==> src/rtl/cdb_arbiter_if.sv <==
// Bundle of the reservation-station result ports and the CDB broadcast port.
// The arbiter connects through the slave modport; the producers/consumer use master.
interface cdb_arbiter_if #(
    parameter int N_REQ          = 4,
    parameter int XLEN           = 64,
    parameter int ROB_IDX_LEN    = 6,
    parameter int ROB_EXCEPT_LEN = 5,
    parameter int SRC_W          = $clog2(N_REQ)
);
    // Handshake: a result moves on a cycle where valid and ready are both high.
    // A producer holds valid and payload stable until it sees ready; ready never
    // depends on anything the producer changes in response to ready.
    logic [N_REQ-1:0]                     rs_valid_i;
    logic [N_REQ-1:0]                     rs_ready_o;
    logic [N_REQ-1:0][ROB_IDX_LEN-1:0]    rs_idx_i;
    logic [N_REQ-1:0][XLEN-1:0]           rs_data_i;
    logic [N_REQ-1:0]                     rs_except_raised_i;
    logic [N_REQ-1:0][ROB_EXCEPT_LEN-1:0] rs_except_i;
    logic                                 rob_ready_i;
    logic                                 cdb_valid_o;
    logic [ROB_IDX_LEN-1:0]               cdb_idx_o;
    logic [XLEN-1:0]                      cdb_data_o;
    logic                                 cdb_except_raised_o;
    logic [ROB_EXCEPT_LEN-1:0]            cdb_except_o;
    logic [SRC_W-1:0]                     cdb_src_o;

    modport slave (
        input  rs_valid_i, rs_idx_i, rs_data_i, rs_except_raised_i, rs_except_i, rob_ready_i,
        output rs_ready_o, cdb_valid_o, cdb_idx_o, cdb_data_o, cdb_except_raised_o,
               cdb_except_o, cdb_src_o
    );

    modport master (
        output rs_valid_i, rs_idx_i, rs_data_i, rs_except_raised_i, rs_except_i, rob_ready_i,
        input  rs_ready_o, cdb_valid_o, cdb_idx_o, cdb_data_o, cdb_except_raised_o,
               cdb_except_o, cdb_src_o
    );
endinterface

==> src/rtl/cdb_arbiter.sv <==
// Round-robin arbiter granting one reservation station per cycle onto the CDB.
// Define CDB_ARB_OUT_REG_EN for a registered output stage; otherwise the CDB is a combinational bypass.
module cdb_arbiter #(
    parameter int N_REQ          = 4,
    parameter int XLEN           = 64,
    parameter int ROB_IDX_LEN    = 6,
    parameter int ROB_EXCEPT_LEN = 5,
    parameter int SRC_W          = $clog2(N_REQ)
) (
    input  logic         clk_i,
    input  logic         rst_i,
    input  logic         flush_i,
    cdb_arbiter_if.slave bus
);
    logic [SRC_W-1:0] rr_q;
    logic [SRC_W-1:0] grant;
    logic [SRC_W-1:0] cand;
    logic             found;
    logic             slot_free;
    logic             accept;
    int               idx;

    // First valid requester at or after rr_q, wrapping modulo N_REQ (N_REQ need not be 2^k).
    always_comb begin
        grant = '0;
        found = 1'b0;
        cand  = '0;
        idx   = 0;
        for (int k = 0; k < N_REQ; k++) begin
            idx = int'(rr_q) + k;
            if (idx >= N_REQ) idx = idx - N_REQ;
            cand = SRC_W'(idx);
            if (!found && bus.rs_valid_i[cand]) begin
                found = 1'b1;
                grant = cand;
            end
        end
    end

    assign accept = found && slot_free && !flush_i && !rst_i;

    always_comb begin
        bus.rs_ready_o = '0;
        if (accept) bus.rs_ready_o[grant] = 1'b1;
    end

    always_ff @(posedge clk_i) begin
        if (rst_i) begin
            rr_q <= '0;
        end else if (accept) begin
            rr_q <= (grant == SRC_W'(N_REQ - 1)) ? '0 : grant + 1'b1;
        end
    end

`ifdef CDB_ARB_OUT_REG_EN
    logic                      out_valid_q;
    logic [ROB_IDX_LEN-1:0]    out_idx_q;
    logic [XLEN-1:0]           out_data_q;
    logic                      out_except_raised_q;
    logic [ROB_EXCEPT_LEN-1:0] out_except_q;
    logic [SRC_W-1:0]          out_src_q;

    // The slot can be refilled on the same edge the ROB drains it.
    assign slot_free = !out_valid_q || bus.rob_ready_i;

    always_ff @(posedge clk_i) begin
        if (rst_i) begin
            out_valid_q         <= 1'b0;
            out_idx_q           <= '0;
            out_data_q          <= '0;
            out_except_raised_q <= 1'b0;
            out_except_q        <= '0;
            out_src_q           <= '0;
        end else if (flush_i) begin
            out_valid_q <= 1'b0;
        end else if (accept) begin
            out_valid_q         <= 1'b1;
            out_idx_q           <= bus.rs_idx_i[grant];
            out_data_q          <= bus.rs_data_i[grant];
            out_except_raised_q <= bus.rs_except_raised_i[grant];
            out_except_q        <= bus.rs_except_i[grant];
            out_src_q           <= grant;
        end else if (bus.rob_ready_i) begin
            out_valid_q <= 1'b0;
        end
    end

    assign bus.cdb_valid_o         = out_valid_q;
    assign bus.cdb_idx_o           = out_idx_q;
    assign bus.cdb_data_o          = out_data_q;
    assign bus.cdb_except_raised_o = out_except_raised_q;
    assign bus.cdb_except_o        = out_except_q;
    assign bus.cdb_src_o           = out_src_q;
`else
    assign slot_free = bus.rob_ready_i;

    assign bus.cdb_valid_o         = found && !flush_i && !rst_i;
    assign bus.cdb_idx_o           = found ? bus.rs_idx_i[grant] : '0;
    assign bus.cdb_data_o          = found ? bus.rs_data_i[grant] : '0;
    assign bus.cdb_except_raised_o = found ? bus.rs_except_raised_i[grant] : 1'b0;
    assign bus.cdb_except_o        = found ? bus.rs_except_i[grant] : '0;
    assign bus.cdb_src_o           = found ? grant : '0;
`endif
endmodule
==> src/flat_wrapper.sv <==
// flat-port wrapper written by rule: the top's interface ports become plain ports
module cdb_arbiter_flat 
#(
    parameter int N_REQ          = 4,
    parameter int XLEN           = 64,
    parameter int ROB_IDX_LEN    = 6,
    parameter int ROB_EXCEPT_LEN = 5,
    parameter int SRC_W          = $clog2(N_REQ)
)
  (clk_i, rst_i, flush_i, bus_rs_valid_i, bus_rs_idx_i, bus_rs_data_i, bus_rs_except_raised_i, bus_rs_except_i, bus_rob_ready_i, bus_rs_ready_o, bus_cdb_valid_o, bus_cdb_idx_o, bus_cdb_data_o, bus_cdb_except_raised_o, bus_cdb_except_o, bus_cdb_src_o);
  cdb_arbiter_if #(.N_REQ(N_REQ), .XLEN(XLEN), .ROB_IDX_LEN(ROB_IDX_LEN), .ROB_EXCEPT_LEN(ROB_EXCEPT_LEN), .SRC_W(SRC_W)) bus_i ();
  input  logic clk_i;
  input  logic rst_i;
  input  logic flush_i;
  input wire logic [$bits(bus_i.rs_valid_i)-1:0] bus_rs_valid_i;
  input wire logic [$bits(bus_i.rs_idx_i)-1:0] bus_rs_idx_i;
  input wire logic [$bits(bus_i.rs_data_i)-1:0] bus_rs_data_i;
  input wire logic [$bits(bus_i.rs_except_raised_i)-1:0] bus_rs_except_raised_i;
  input wire logic [$bits(bus_i.rs_except_i)-1:0] bus_rs_except_i;
  input wire logic [$bits(bus_i.rob_ready_i)-1:0] bus_rob_ready_i;
  output wire logic [$bits(bus_i.rs_ready_o)-1:0] bus_rs_ready_o;
  output wire logic [$bits(bus_i.cdb_valid_o)-1:0] bus_cdb_valid_o;
  output wire logic [$bits(bus_i.cdb_idx_o)-1:0] bus_cdb_idx_o;
  output wire logic [$bits(bus_i.cdb_data_o)-1:0] bus_cdb_data_o;
  output wire logic [$bits(bus_i.cdb_except_raised_o)-1:0] bus_cdb_except_raised_o;
  output wire logic [$bits(bus_i.cdb_except_o)-1:0] bus_cdb_except_o;
  output wire logic [$bits(bus_i.cdb_src_o)-1:0] bus_cdb_src_o;
  assign bus_i.rs_valid_i = bus_rs_valid_i;
  assign bus_i.rs_idx_i = bus_rs_idx_i;
  assign bus_i.rs_data_i = bus_rs_data_i;
  assign bus_i.rs_except_raised_i = bus_rs_except_raised_i;
  assign bus_i.rs_except_i = bus_rs_except_i;
  assign bus_i.rob_ready_i = bus_rob_ready_i;
  assign bus_rs_ready_o = bus_i.rs_ready_o;
  assign bus_cdb_valid_o = bus_i.cdb_valid_o;
  assign bus_cdb_idx_o = bus_i.cdb_idx_o;
  assign bus_cdb_data_o = bus_i.cdb_data_o;
  assign bus_cdb_except_raised_o = bus_i.cdb_except_raised_o;
  assign bus_cdb_except_o = bus_i.cdb_except_o;
  assign bus_cdb_src_o = bus_i.cdb_src_o;
  cdb_arbiter #(.N_REQ(N_REQ), .XLEN(XLEN), .ROB_IDX_LEN(ROB_IDX_LEN), .ROB_EXCEPT_LEN(ROB_EXCEPT_LEN), .SRC_W(SRC_W)) u_core (.clk_i(clk_i), .rst_i(rst_i), .flush_i(flush_i), .bus(bus_i));
endmodule
==> config.mk <==
export PLATFORM = ihp-sg13g2
export DESIGN_NAME = cdb_arbiter_flat
export DESIGN_NICKNAME = d
export VERILOG_FILES = /design/src/rtl/cdb_arbiter_if.sv /design/src/rtl/cdb_arbiter.sv /design/src/flat_wrapper.sv
export SDC_FILE = /design/constraint.sdc
export NUM_CORES = 1
export LEC_CHECK = 0
export ABC_CLOCK_PERIOD_IN_PS = 2050
export BUFFER_PORTS_ARGS = -buffer_cell sg13g2_buf_2
export CAP_MARGIN = 10
export CORE_ASPECT_RATIO = 1.1
export CORE_UTILIZATION = 38
export CTS_CLUSTER_SIZE = 8
export DETAILED_ROUTE_END_ITERATION = 16
export GPL_TIMING_DRIVEN = 1
export PLACE_DENSITY_LB_ADDON = 0.12
export SYNTH_ARGS = -nofsm -noshare
export SYNTH_HDL_FRONTEND = slang
export SYNTH_SLANG_ARGS = --single-unit
==> constraint.sdc <==
create_clock -name clk_i -period 2.05 [get_ports clk_i]
set_input_delay 0.41 -clock clk_i [delete_from_list [all_inputs] [get_ports clk_i]]
set_output_delay 0.41 -clock clk_i [all_outputs]
set_load 0.05 [all_outputs]
==> results of run 1 <==
==> area by class of cell <==
type	instances	area (µm²)
fillers	741	3880
inverters	4	27.2
tie cells	2	14.5
repair buffers	507	4960
multi-input cells	412	4740
clock buffers	3	43.5
flip-flops and latches	2	98.0
==> through the flow <==
stage / worst slack [ns] / hold WS [ns] / TNS (ns) / util / cell area [µm²]
finish: 0.0313 / 0.385 / 0 / 0.718 / 9880
global route: -0.0276 / 0.418 / -0.121 / 0.718 / 9880
CTS: -0.00321 / 0.388 / -0.00504 / 0.707 / 9730
detailed placement: -0.0215 / 0.382 / -0.0814 / 0.703 / 9670
global placement: 0.0257 / 0.363 / 0 / 0.703 / 9670
floorplan: -0.179 / 0.291 / -0.536 / - / 5460
==> logic make-up after synthesis <==
kind of cell              Yosys count  synth area share
other                               1           0.00133
and+or+nand+nor                    98             0.166
muxes                              76             0.253
xor gates and xnor gates            1           0.00266
DFF                                 2            0.0180
AOI/OAI and AO/OA                 237             0.446
buffers and inverters              66             0.114
==> routing by layer <==
metal / vias up / track usage / share of wire
Metal5: - / 0 / 0.0014
Metal4: 4 / 0.00225 / 0.037
Metal3: 183 / 0.225 / 0.45
Metal2: 2448 / 0.362 / 0.51
Metal1: 2685 / - / -
==> worst reg2reg max path: stages, from the launching register on <==
cell and delay [ns]:
dfrbpq_1 0.23, nand2b_1 0.13, nand2b_1 0.09, o21ai_1 0.11, buf_2 0.12, buf_8 0.09, buf_1 0.09, xnor2_1 0.10
a21oi_1 0.07
==> cell usage in the layout (no fill, tap or decap), types with 2 or more instances in the layout <==
cell / synthesis / final
buf_8: 1 / 21
a21oi_1: 81 / 79
nand4_1: 2 / 2
nor3_1: 5 / 5
buf_2: 17 / 407
nand3_1: 76 / 76
nor2b_1: 2 / 2
dfrbpq_1: 2 / 2
buf_4: 8 / 31
buf_1: 35 / 51
inv_1: 3 / 3
tiehi: 1 / 2
and4_1: 2 / 2
mux2_1: 76 / 76
a21oi_2: 0 / 2
o21ai_1: 79 / 79
a21o_1: 77 / 77
nand2b_1: 5 / 5
==> how the worst min path moves through the flow <==
stage	end	slack, ns
2_1_floorplan	u_core.rr_q[0]$_SDFFE_PP0P_	0.29
3_5_place_dp	u_core.rr_q[0]$_SDFFE_PP0P_	0.38
3_3_place_gp	u_core.rr_q[0]$_SDFFE_PP0P_	0.36
6_report	u_core.rr_q[0]$_SDFFE_PP0P_	0.38
4_1_cts	u_core.rr_q[0]$_SDFFE_PP0P_	0.39
5_1_grt	u_core.rr_q[0]$_SDFFE_PP0P_	0.42
==> power breakdown <==
part	total [mW]	switching, mW	internal (mW)
Combinational	1.49	0.827	0.666
Sequential	0.0574	0.00191	0.0555
Clock	0.0674	0.0144	0.0529
Total	1.62	0.843	0.774
==> what timing repair did <==
| action | CTS | global route |
|---|---|---|
| setup buffers | 0 | 2 |
| pin swaps | 0 | 1 |
| endpoints found under the setup margin | 10 | 70 |
| cloned | 0 | 0 |
| gates resized for setup | 5 | 34 |
==> flow_metrics.env, run 1 <==
export IMPL_htree_levels=1
export IMPL_start_util=0.396
export IMPL_synth_top_cell_by_area="mux2_1"
export IMPL_layout_cells_non_filler=930
export IMPL_grt_remaining_overflow=0
export IMPL_crit_path_end_kind="output port"
export IMPL_clock_root_buffer="buf_4"
export IMPL_hold_start="u_core.rr_q[0]$_SDFFE_PP0P_"
export IMPL_biggestRegsByFlops="u_core.rr_q (2)"
export IMPL_cts_hold_buf=0
export IMPL_ys_seq_elements=2
export IMPL_clockBufferDepth=2
export IMPL_grt_max_degree=9
export IMPL_antennaDiodeCount=0
export IMPL_slew_headroom=0.926
export IMPL_power_mw=1.62
export IMPL_syn_instance_count=481
export IMPL_crit_buf_inv=5
export IMPL_io_buffer_count=394
export IMPL_drv_fanout=0
export IMPL_largest_reg_flops=2
export IMPL_synth_area_um2=5450
export IMPL_antenna_found_initial=0
export IMPL_syn_area_per_cell_um2=11.3
export IMPL_track_usage=0.144
export IMPL_cts_made_buffers=3
export IMPL_area_delta_synth_final_pct=81.3
export IMPL_max_flop_register="u_core.rr_q"
export IMPL_gp_congestion=0.639
export IMPL_synth_seq_area_share=0.0180
export IMPL_viasPerCell=5.72
export IMPL_power_leakage_nw=322
export IMPL_core_um2=13800
export IMPL_endpoint="bus_cdb_data_o[50]"
export IMPL_cp_slowest_stage_delay_ns=0.20
export IMPL_routed_via_count=5320
export IMPL_avgRoutedWirePerCell_um=29.7
export IMPL_ir_drop_mv=3.42
export IMPL_crit_top_cell="buf_2"
export IMPL_nNetsFinal=1244
export IMPL_wl_metal4_mm=1.03
export IMPL_tightest_slew_ns=0.184
export IMPL_synth_top_area_frac=0.253
export IMPL_clk_latency_ns=0.15
export IMPL_dp_hpwl_mm=24.6
export IMPL_r2r_setup_slack_ns=0.90
export IMPL_num_rows=32
export IMPL_drt_total_wl_mm=27.6
export IMPL_dpl_cell_count=925
export IMPL_wl_metal2_mm=14.0
export IMPL_required_ns=1.64
export IMPL_reg2regPathDepth=8
export IMPL_status="completed"
export IMPL_grt_pass1_wl_mm=39.0
export IMPL_rsz0062_at_grt="yes"
export IMPL_synth_top_cells_by_count="a21oi_1 (81), o21ai_1 (79), a21o_1 (77), mux2_1 (76), nand3_1 (76)"
export IMPL_crit_cells=10
export IMPL_fp_dieArea_um2=24000
export IMPL_max_freq_mhz=495
export IMPL_antenna_left=0
export IMPL_crit_type="in2out"
export IMPL_hold_path_class="reg2reg"
export IMPL_synthTopCellsByArea="mux2_1 (25%), a21o_1 (18%), a21oi_1 (13%)"
export IMPL_drc_errors=0
export IMPL_yosysMostFrequentCell="a21oi_1"
export IMPL_skew_ns=0.000771
export IMPL_clkTransAtPathRegs_ns=0.02
export IMPL_reg2reg_from="u_core.rr_q[0]$_SDFFE_PP0P_"
export IMPL_crit_chain="buf_2 -> or2_1 -> and4_1 -> buf_2 -> buf_2 -> buf_2 -> o21ai_1 -> a21oi_1 -> a21o_1 -> buf_4"
export IMPL_min_path_cells=2
export IMPL_cp_arrival_ns=1.61
export IMPL_slowest_stage="and4_1"
export IMPL_cp_max_fo=7
export IMPL_drt_first_pass_iters=4
export IMPL_metal3_wirelength_mm=12.5
export IMPL_die_x_um=149
export IMPL_cap_violations=0
export IMPL_drt_iter0_drc=486
export IMPL_synth_cell_type_count=26
export IMPL_tap_cells=0
export IMPL_dieHeight_um=161
export IMPL_layout_drive_gt1_share=0.498
export IMPL_p_per_area_nw_per_um2=164
export IMPL_start_kind="primary input"
export IMPL_yosysWarnings=1
export IMPL_slew_viol_final=0
export IMPL_crit_start="bus_rs_valid_i[3]"
export IMPL_synth_ff_type="dfrbpq_1"
export IMPL_reg2reg_to="u_core.rr_q[1]$_SDFFE_PP0P_"
export IMPL_post_route_period_util=0.985
export IMPL_numClockSinks=2
export IMPL_io_pins=395
export IMPL_period_minus_slack_ns=2.02
export IMPL_setup_violations_final=0
export IMPL_grt_pass1_vias=5297
export IMPL_cts_tree="done"
export IMPL_cp_top_family="buffers and inverters"
export IMPL_hold_violations=0
(Power assumes the default switching activity.)
==> run 2: changes to the inputs <==
--- a/config.mk
+++ b/config.mk
@@ -5,15 +5,17 @@
 export SDC_FILE = /design/constraint.sdc
 export NUM_CORES = 1
 export LEC_CHECK = 0
+export ABC_AREA = 1
 export ABC_CLOCK_PERIOD_IN_PS = 2050
 export BUFFER_PORTS_ARGS = -buffer_cell sg13g2_buf_2
 export CAP_MARGIN = 10
-export CORE_ASPECT_RATIO = 1.1
-export CORE_UTILIZATION = 38
+export CORE_ASPECT_RATIO = 0.75
+export CORE_UTILIZATION = 41
 export CTS_CLUSTER_SIZE = 8
 export DETAILED_ROUTE_END_ITERATION = 16
 export GPL_TIMING_DRIVEN = 1
 export PLACE_DENSITY_LB_ADDON = 0.12
+export SETUP_SLACK_MARGIN = 0.05
 export SYNTH_ARGS = -nofsm -noshare
 export SYNTH_HDL_FRONTEND = slang
 export SYNTH_SLANG_ARGS = --single-unit
==> run 2 against run 1 <==
Compared with the run above:
- the flow now stops in global routing
- synthesized cell count rose by 57%
- synthesized area rose by 17%
==> flow_metrics.env, run 2 <==
export IMPL_crit_endpoint="bus_cdb_data_o[2]"
export IMPL_gp_congestion=0.630
export IMPL_worst_endpoint_kind="primary output"
export IMPL_io_buffer_count=394
export IMPL_die_x_um=179
export IMPL_htree_levels=1
export IMPL_antenna_found_initial=0
export IMPL_numClockSinks=2
export IMPL_clock_root_buffer="buf_8"
export IMPL_dpl_cell_count=1218
export IMPL_dieHeight_um=143
export IMPL_start_util=0.420
export IMPL_io_pins=395
export IMPL_synth_ff_type="dfrbpq_1"
export IMPL_synthTopCellsByArea="nand2_1 (38%), nand3_1 (22%), nor2_1 (9.9%)"
export IMPL_synth_top_cell_by_area="nand2_1"
export IMPL_syn_instance_count=753
export IMPL_yosysWarnings=1
export IMPL_ys_seq_elements=2
export IMPL_yosysMostFrequentCell="nand2_1"
export IMPL_error="[ERROR DPL-0033] detailed placement checks failed during check placement."
export IMPL_synth_top_area_frac=0.377
export IMPL_stop_stage="global routing"
export IMPL_synth_top_cells_by_count="nand2_1 (332), nand3_1 (156), nor2_1 (87), nor2b_1 (47), nor2b_2 (29)"
export IMPL_num_rows=28
export IMPL_synth_cell_type_count=22
export IMPL_cts_made_buffers=3
export IMPL_grt_max_degree=9
export IMPL_clockBufferDepth=2
export IMPL_synth_seq_area_share=0.0153
export IMPL_cts_hold_buf=0
export IMPL_syn_area_per_cell_um2=8.48
export IMPL_dp_hpwl_mm=25.6
export IMPL_status="stopped before the end"
export IMPL_synth_area_um2=6390
-- run 2: metrics by stage --
stage                     cell area (µm²)  setup TNS [ns]  utilization  worst slack (ns)
after CTS                           14600          -0.852        0.964           -0.0675
after detailed placement            11100          -15.29        0.731            -0.426
after global placement              11100           -7.90        0.730            -0.152
after floorplan                      6590               0            -            0.0871
-- run 2: cell families after synthesis --
group	synth area share
other	0.00114
buffers and inverters	0.123
AND/OR/NAND/NOR	0.851
flip-flops	0.0153
XOR/XNOR	0.00455
AO/OA/AOI/OAI	0.00426
-- run 2: what timing repair did --
item,4_1_cts
setup buffers,19
resized for setup,538
pin swaps,95
gates cloned,0
hold endpoints to repair,0
setup endpoints to repair,80
==> run 3: changes to the inputs <==
--- a/config.mk
+++ b/config.mk
@@ -9,13 +9,10 @@
 export ABC_CLOCK_PERIOD_IN_PS = 2050
 export BUFFER_PORTS_ARGS = -buffer_cell sg13g2_buf_2
 export CAP_MARGIN = 10
-export CORE_ASPECT_RATIO = 0.75
-export CORE_UTILIZATION = 41
-export CTS_CLUSTER_SIZE = 8
+export CORE_UTILIZATION = 40
 export DETAILED_ROUTE_END_ITERATION = 16
 export GPL_TIMING_DRIVEN = 1
-export PLACE_DENSITY_LB_ADDON = 0.12
-export SETUP_SLACK_MARGIN = 0.05
+export PLACE_DENSITY_LB_ADDON = 0.15
 export SYNTH_ARGS = -nofsm -noshare
 export SYNTH_HDL_FRONTEND = slang
 export SYNTH_SLANG_ARGS = --single-unit
==> run 3 against run 2 <==
Compared with the run above:
- the flow now finishes, with violations (setup timing)
- synthesized cell count did not move
- synthesized area did not move
==> flow_metrics.env, run 3 <==
export IMPL_synth_ff_type="dfrbpq_1"
export IMPL_slew_headroom=0.919
export IMPL_drt_total_wl_mm=36.6
export IMPL_required_ns=1.64
export IMPL_start_kind="register"
export IMPL_syn_area_per_cell_um2=8.48
export IMPL_core_um2=15700
export IMPL_avgRoutedWirePerCell_um=29.7
export IMPL_synth_top_cells_by_count="nand2_1 (332), nand3_1 (156), nor2_1 (87), nor2b_1 (47), nor2b_2 (29)"
export IMPL_fp_dieArea_um2=26000
export IMPL_tap_cells=0
export IMPL_track_usage=0.151
export IMPL_synth_top_cell_by_area="nand2_1"
export IMPL_syn_instance_count=753
export IMPL_drc_errors=0
export IMPL_layout_commonest_cell="buf_2"
export IMPL_num_rows=33
export IMPL_hold_violations=0
export IMPL_crit_path_end_kind="output port"
export IMPL_fin_ws_ns=-0.267
export IMPL_start_util=0.407
export IMPL_yosysMostFrequentCell="nand2_1"
export IMPL_cp_max_fo=8
export IMPL_tightest_slew_ns=0.202
export IMPL_cts_made_buffers=3
export IMPL_grt_max_degree=9
export IMPL_min_path_cells=2
export IMPL_synth_top_area_frac=0.377
export IMPL_drt_first_pass_iters=5
export IMPL_grt_remaining_overflow=0
export IMPL_clkTransAtPathRegs_ns=0.02
export IMPL_routed_via_count=7212
export IMPL_synth_compound_area_frac=0.00426
export IMPL_hold_path_class="in2reg"
export IMPL_gp_congestion=0.615
export IMPL_layout_cells_non_filler=1232
export IMPL_largest_reg_flops=2
export IMPL_numClockSinks=2
export IMPL_clockBufferDepth=2
export IMPL_period_minus_slack_ns=2.32
export IMPL_io_pins=395
export IMPL_yosys_area_share_simple=0.851
export IMPL_nNetsFinal=1546
export IMPL_holdWs_ns=0.398
export IMPL_rsz0062_at_grt="yes"
export IMPL_clock_root_buffer="buf_4"
export IMPL_final_cell_mix="buf_2 (338), nand2_1 (233), nand3_1 (156)"
export IMPL_fillCellCount=548
export IMPL_biggestRegsByFlops="u_core.rr_q (2)"
export IMPL_drt_iter0_drc=725
export IMPL_power_mw=4.36
export IMPL_die_x_um=161
export IMPL_ir_drop_mv=6.07
export IMPL_dpl_worst_slack_ns=-0.172
export IMPL_status="finished, violations left"
export IMPL_cts_tree="done"
export IMPL_max_flop_register="u_core.rr_q"
export IMPL_dpl_cell_count=1210
export IMPL_cap_violations=0
export IMPL_clk_latency_ns=0.16
export IMPL_dp_hpwl_mm=25.2
export IMPL_grt_pass1_wl_mm=44.9
export IMPL_layout_drive_gt1_share=0.584
export IMPL_synth_comb_area_leader="simple AND/OR/NAND/NOR gates"
export IMPL_power_leakage_nw=332
export IMPL_fin_setup_tns_ns=-13.38
export IMPL_grt_pass1_vias=6193
export IMPL_skew_ns=0.00488
export IMPL_synth_xor_area_frac=0.00455
export IMPL_dieHeight_um=161
export IMPL_cp_arrival_ns=1.91
export IMPL_drv_fanout=0
export IMPL_htree_levels=1
export IMPL_ys_seq_elements=2
export IMPL_antenna_found_initial=0
export IMPL_antenna_left=0
export IMPL_synth_seq_area_share=0.0153
export IMPL_synth_cell_type_count=22
export IMPL_violations="setup timing"
export IMPL_p_per_area_nw_per_um2=323
export IMPL_synthTopCellsByArea="nand2_1 (38%), nand3_1 (22%), nor2_1 (9.9%)"
export IMPL_antennaDiodeCount=0
export IMPL_yosysWarnings=1
export IMPL_setup_violations_final=79
export IMPL_reg2reg_from="u_core.rr_q[0]$_SDFFE_PP0P_"
export IMPL_reg2regPathDepth=18
export IMPL_post_route_period_util=1.13
export IMPL_max_freq_mhz=432
export IMPL_viasPerCell=5.85
export IMPL_slew_viol_final=0
export IMPL_post_synth_mux_area_share=0
export IMPL_synth_area_um2=6390
export IMPL_crit_start="u_core.rr_q[0]$_SDFFE_PP0P_"
export IMPL_area_delta_synth_final_pct=112
export IMPL_io_buffer_count=394
export IMPL_hold_start="rst_i"
export IMPL_crit_type="reg2out"
-- run 3: cells by family after synthesis --
kind of cell / count (synthesis)
other: 1
AND/OR/NAND/NOR: 669
buffers and inverters: 76
XOR/XNOR: 2
flip-flops: 2
AO/OA/AOI/OAI: 3
-- run 3: power by group --
part	switching, mW	internal (mW)
combinational	2.21	2.02
sequential	0.00225	0.0563
clock	0.0202	0.0530
total	2.24	2.13
-- run 3: through the flow --
| stage | instance area (µm²) | utilization |
|---|---|---|
| detailed placement | 10800 | 0.692 |
| floorplan | 6440 | - |
| global placement | 10800 | 0.692 |
| CTS | 12200 | 0.780 |
| finish | 13500 | 0.862 |
| global route | 13500 | 0.862 |
-- run 3: routing by layer --
metal,GRT usage,wire [µm]
Metal4,0.00227,4370
Metal2,0.401,17700
Metal3,0.223,14400
Metal5,0,62
-- run 3: layout make-up --
cell class,instances,area (µm²),area share
Timing Repair Buffer,537,7120,0.527
Clock buffer,3,43.5,0.00322
Tie cell,2,14.5,0.00107
Sequential cell,2,99.8,0.00738
Inverter,14,98.0,0.00725
Multi-Input combinational cell,674,6150,0.455
-- run 3: path summary, 6_finish.rpt --
kind                                               endpoint  slack (ns)
worst max register to register  u_core.rr_q[1]$_SDFFE_PP0P_        0.21
worst min-delay path            u_core.rr_q[0]$_SDFFE_PP0P_        0.40
worst max-delay path                    bus_cdb_except_o[3]       -0.27
worst min register to register  u_core.rr_q[1]$_SDFFE_PP0P_        0.48
-- run 3: repair_timing --
item                                    in CTS  in global routing
hold buffers                                 0                  0
setup buffers                                9                 10
endpoints found under the setup margin      80                 79
pin swaps                                   17                 42
resized for setup                          195                208
-- run 3: worst max-delay path, stage by stage, from the launching register on --
cell,delay [ns]
dfrbpq_2,0.20
buf_8,0.10
inv_8,0.04
nand2_1,0.06
nand2_2,0.08
nor2_1,0.14
nor2_2,0.08
nand2_2,0.04
nand3_1,0.12
nand2_2,0.12
buf_8,0.11
buf_2,0.10
buf_8,0.09
nand3_1,0.11
nand2_2,0.07
nor2_1,0.05
nor2b_1,0.10
buf_8,0.12
==> run 4: changes to the inputs <==
--- a/config.mk
+++ b/config.mk
@@ -6,13 +6,14 @@
 export NUM_CORES = 1
 export LEC_CHECK = 0
 export ABC_AREA = 1
-export ABC_CLOCK_PERIOD_IN_PS = 2050
+export ABC_CLOCK_PERIOD_IN_PS = 2100
 export BUFFER_PORTS_ARGS = -buffer_cell sg13g2_buf_2
 export CAP_MARGIN = 10
-export CORE_UTILIZATION = 40
+export CORE_UTILIZATION = 37
 export DETAILED_ROUTE_END_ITERATION = 16
 export GPL_TIMING_DRIVEN = 1
 export PLACE_DENSITY_LB_ADDON = 0.15
+export SETUP_SLACK_MARGIN = 0.3
 export SYNTH_ARGS = -nofsm -noshare
 export SYNTH_HDL_FRONTEND = slang
 export SYNTH_SLANG_ARGS = --single-unit
==> constraint.sdc (replaced) <==
create_clock -name clk_i -period 2.1 [get_ports clk_i]
set_input_delay 0.42 -clock clk_i [delete_from_list [all_inputs] [get_ports clk_i]]
set_output_delay 0.42 -clock clk_i [all_outputs]
set_load 0.05 [all_outputs]
==> run 4 against run 3 <==
Compared with the run above:
- the flow still finishes with violations (setup timing)
- power increased by 3.3%
- utilization is 1.3 points lower
- non-clock buffer count grew 5
- global-route usage is 0.18 points lower
- largest power group unchanged
- die area rose by 6.3%
- clock power shrank 8.6%
- cell area grew 5.7%
- sequential power shrank 2%
- count of clock-buffer cells in the layout unchanged
- hold slack better by 0.018 ns
==> flow_metrics.env, run 4 (synthesis results as in run 3) <==
export IMPL_min_path_cells=2
export IMPL_p_int_mw=2.24
export IMPL_avgRoutedWirePerCell_um=30.0
export IMPL_fp_dieArea_um2=27700
export IMPL_wl_metal2_mm=18.5
export IMPL_clockBufferDepth=2
export IMPL_antenna_left=0
export IMPL_grt_remaining_overflow=0
export IMPL_crit_chain="buf_2 -> nand2_1 -> nand2_2 -> nand2_2 -> inv_2 -> nor2_2 -> nand2_1 -> nand3_1 -> nand2_2 -> nor2_2 -> buf_8 -> buf_16 -> buf_16 -> nand2_2 -> nand2_2 -> nor2_2 -> nor2b_2 -> buf_8"
export IMPL_cp_slowest_stage_delay_ns=0.15
export IMPL_period_minus_slack_ns=2.26
export IMPL_clk_latency_ns=0.15
export IMPL_rsz0062_at_grt="yes"
export IMPL_wl_metal4_mm=3.15
export IMPL_power_switching_share=0.503
export IMPL_slowest_stage="nor2_2"
export IMPL_area_delta_synth_final_pct=124
export IMPL_hold_path_class="in2reg"
export IMPL_htree_levels=1
export IMPL_num_rows=34
export IMPL_cp_max_fo=7
export IMPL_crit_path_end_kind="output port"
export IMPL_holdWs_ns=0.416
export IMPL_viasPerCell=5.75
export IMPL_dp_hpwl_mm=25.2
export IMPL_grt_pass1_wl_mm=47.1
export IMPL_max_flop_register="u_core.rr_q"
export IMPL_cts_made_buffers=3
export IMPL_antennaDiodeCount=0
export IMPL_reg2reg_from="u_core.rr_q[0]$_SDFFE_PP0P_"
export IMPL_core_um2=16800
export IMPL_fin_ws_ns=-0.160
export IMPL_hold_end="u_core.rr_q[0]$_SDFFE_PP0P_"
export IMPL_metal3_wirelength_mm=15.4
export IMPL_drc_errors=0
export IMPL_gp_congestion=0.621
export IMPL_io_pins=395
export IMPL_antenna_found_initial=0
export IMPL_tap_cells=0
export IMPL_crit_top_cell="nand2_2"
export IMPL_cts_tree="done"
export IMPL_p_per_area_nw_per_um2=315
export IMPL_power_frac_clock=0.015
export IMPL_drt_first_pass_iters=5
export IMPL_p_sw_mw=2.27
export IMPL_tightest_slew_ns=0.135
export IMPL_dieHeight_um=166
export IMPL_io_buffer_count=394
export IMPL_drv_fanout=0
export IMPL_drt_iter0_drc=600
export IMPL_die_x_um=166
export IMPL_r2r_setup_slack_ns=0.22
export IMPL_cp_arrival_ns=1.84
export IMPL_dr_max_layer_used="Metal5"
export IMPL_hold_violations=0
export IMPL_dpl_worst_slack_ns=-0.235
export IMPL_final_cell_mix="buf_2 (342), nand2_1 (177), nand2_2 (161)"
export IMPL_layout_drive_gt1_share=0.677
export IMPL_pwr_share_seq=0.013
export IMPL_violations="setup timing"
export IMPL_status="finished, violations left"
export IMPL_cts_hold_buf=0
export IMPL_biggestRegsByFlops="u_core.rr_q (2)"
export IMPL_grt_max_degree=9
export IMPL_nNetsFinal=1551
export IMPL_numClockSinks=2
export IMPL_clock_root_buffer="buf_4"
export IMPL_ir_drop_mv=11.2
export IMPL_crit_type="in2out"
export IMPL_routed_via_count=7111
export IMPL_skew_ns=0.00175
export IMPL_combinationalPowerShare=0.972
export IMPL_cap_violations=0
export IMPL_reg2regPathDepth=22
export IMPL_track_usage=0.149
export IMPL_slew_headroom=0.946
export IMPL_max_freq_mhz=442
export IMPL_largest_reg_flops=2
export IMPL_power_leakage_nw=371
export IMPL_layout_commonest_cell="buf_2"
export IMPL_setup_violations_final=76
export IMPL_fillCellCount=617
export IMPL_start_util=0.379
export IMPL_start_kind="primary input"
export IMPL_required_ns=1.68
export IMPL_reg2reg_to="u_core.rr_q[0]$_SDFFE_PP0P_"
export IMPL_drt_total_wl_mm=37.1
export IMPL_slew_viol_final=0
export IMPL_grt_pass1_vias=6492
export IMPL_clkTransAtPathRegs_ns=0.02
export IMPL_hold_start="rst_i"
export IMPL_post_route_period_util=1.08
[run 4: critical path, delay by kind of cell]
kind	cells	cell delay, ns
simple gates	12	0.92
buf+inv	6	0.51
[run 4: worst max path at each step]
stage | startpoint | endpoint | slack, ns | cells after the start
5_1_grt | bus_rs_valid_i[0] | bus_cdb_data_o[26] | -0.24 | 18
6_report | bus_rs_valid_i[0] | bus_cdb_data_o[41] | -0.16 | 18
2_1_floorplan | bus_rs_valid_i[1] | bus_cdb_data_o[58] | 0.21 | 16
3_5_place_dp | bus_rs_valid_i[1] | bus_cdb_data_o[61] | -0.23 | 18
3_3_place_gp | bus_rs_valid_i[1] | bus_cdb_data_o[0] | -0.11 | 17
4_1_cts | u_core.rr_q[0]$_SDFFE_PP0P_ | bus_cdb_data_o[47] | 0.001 | 19
[run 4: stage by stage]
step                utilization  cells  setup TNS, ns  total power, mW  cell area, µm²
floorplan                     -    754              0             1.97            6690
global placement          0.651   1214          -4.62             2.92           11000
detailed placement        0.651   1215          -8.23             2.94           11000
CTS                       0.792   1227              0             4.06           13300
global route              0.849   1237         -14.55             4.70           14300
finish                    0.849   1237          -8.30             4.51           14300
[run 4: power groups by stage]
stage / Combinational, mW / Sequential (mW) / Clock [mW]
2_1_floorplan: 1.92 / 0.0557 / 0
6_report: 4.38 / 0.0574 / 0.0670
5_1_grt: 4.57 / 0.0577 / 0.0726
3_5_place_dp: 2.89 / 0.0571 / 0
3_3_place_gp: 2.87 / 0.0572 / 0
4_1_cts: 3.94 / 0.0579 / 0.0667
[run 4: layer usage]
layer | vias to the layer above | track usage
Metal2 | 3313 | 0.371
Metal1 | 3334 | -
Metal5 | - | 0
Metal4 | 2 | 0.0105
Metal3 | 462 | 0.233
[run 4: area by class of cell]
type | count | area [µm²] | area share
Clock buffer | 3 | 43.5 | 0.00305
Multi-Input combinational cell | 674 | 6540 | 0.457
Inverter | 14 | 109 | 0.00761
Tie cell | 2 | 14.5 | 0.00102
Sequential cell | 2 | 102 | 0.00711
Timing Repair Buffer | 542 | 7490 | 0.524
[run 4: repair_timing]
| action | CTS | global route |
|---|---|---|
| pin swaps | 57 | 72 |
| setup buffers | 9 | 10 |
| endpoints found under the setup margin | 82 | 83 |
| gates resized for setup | 361 | 147 |
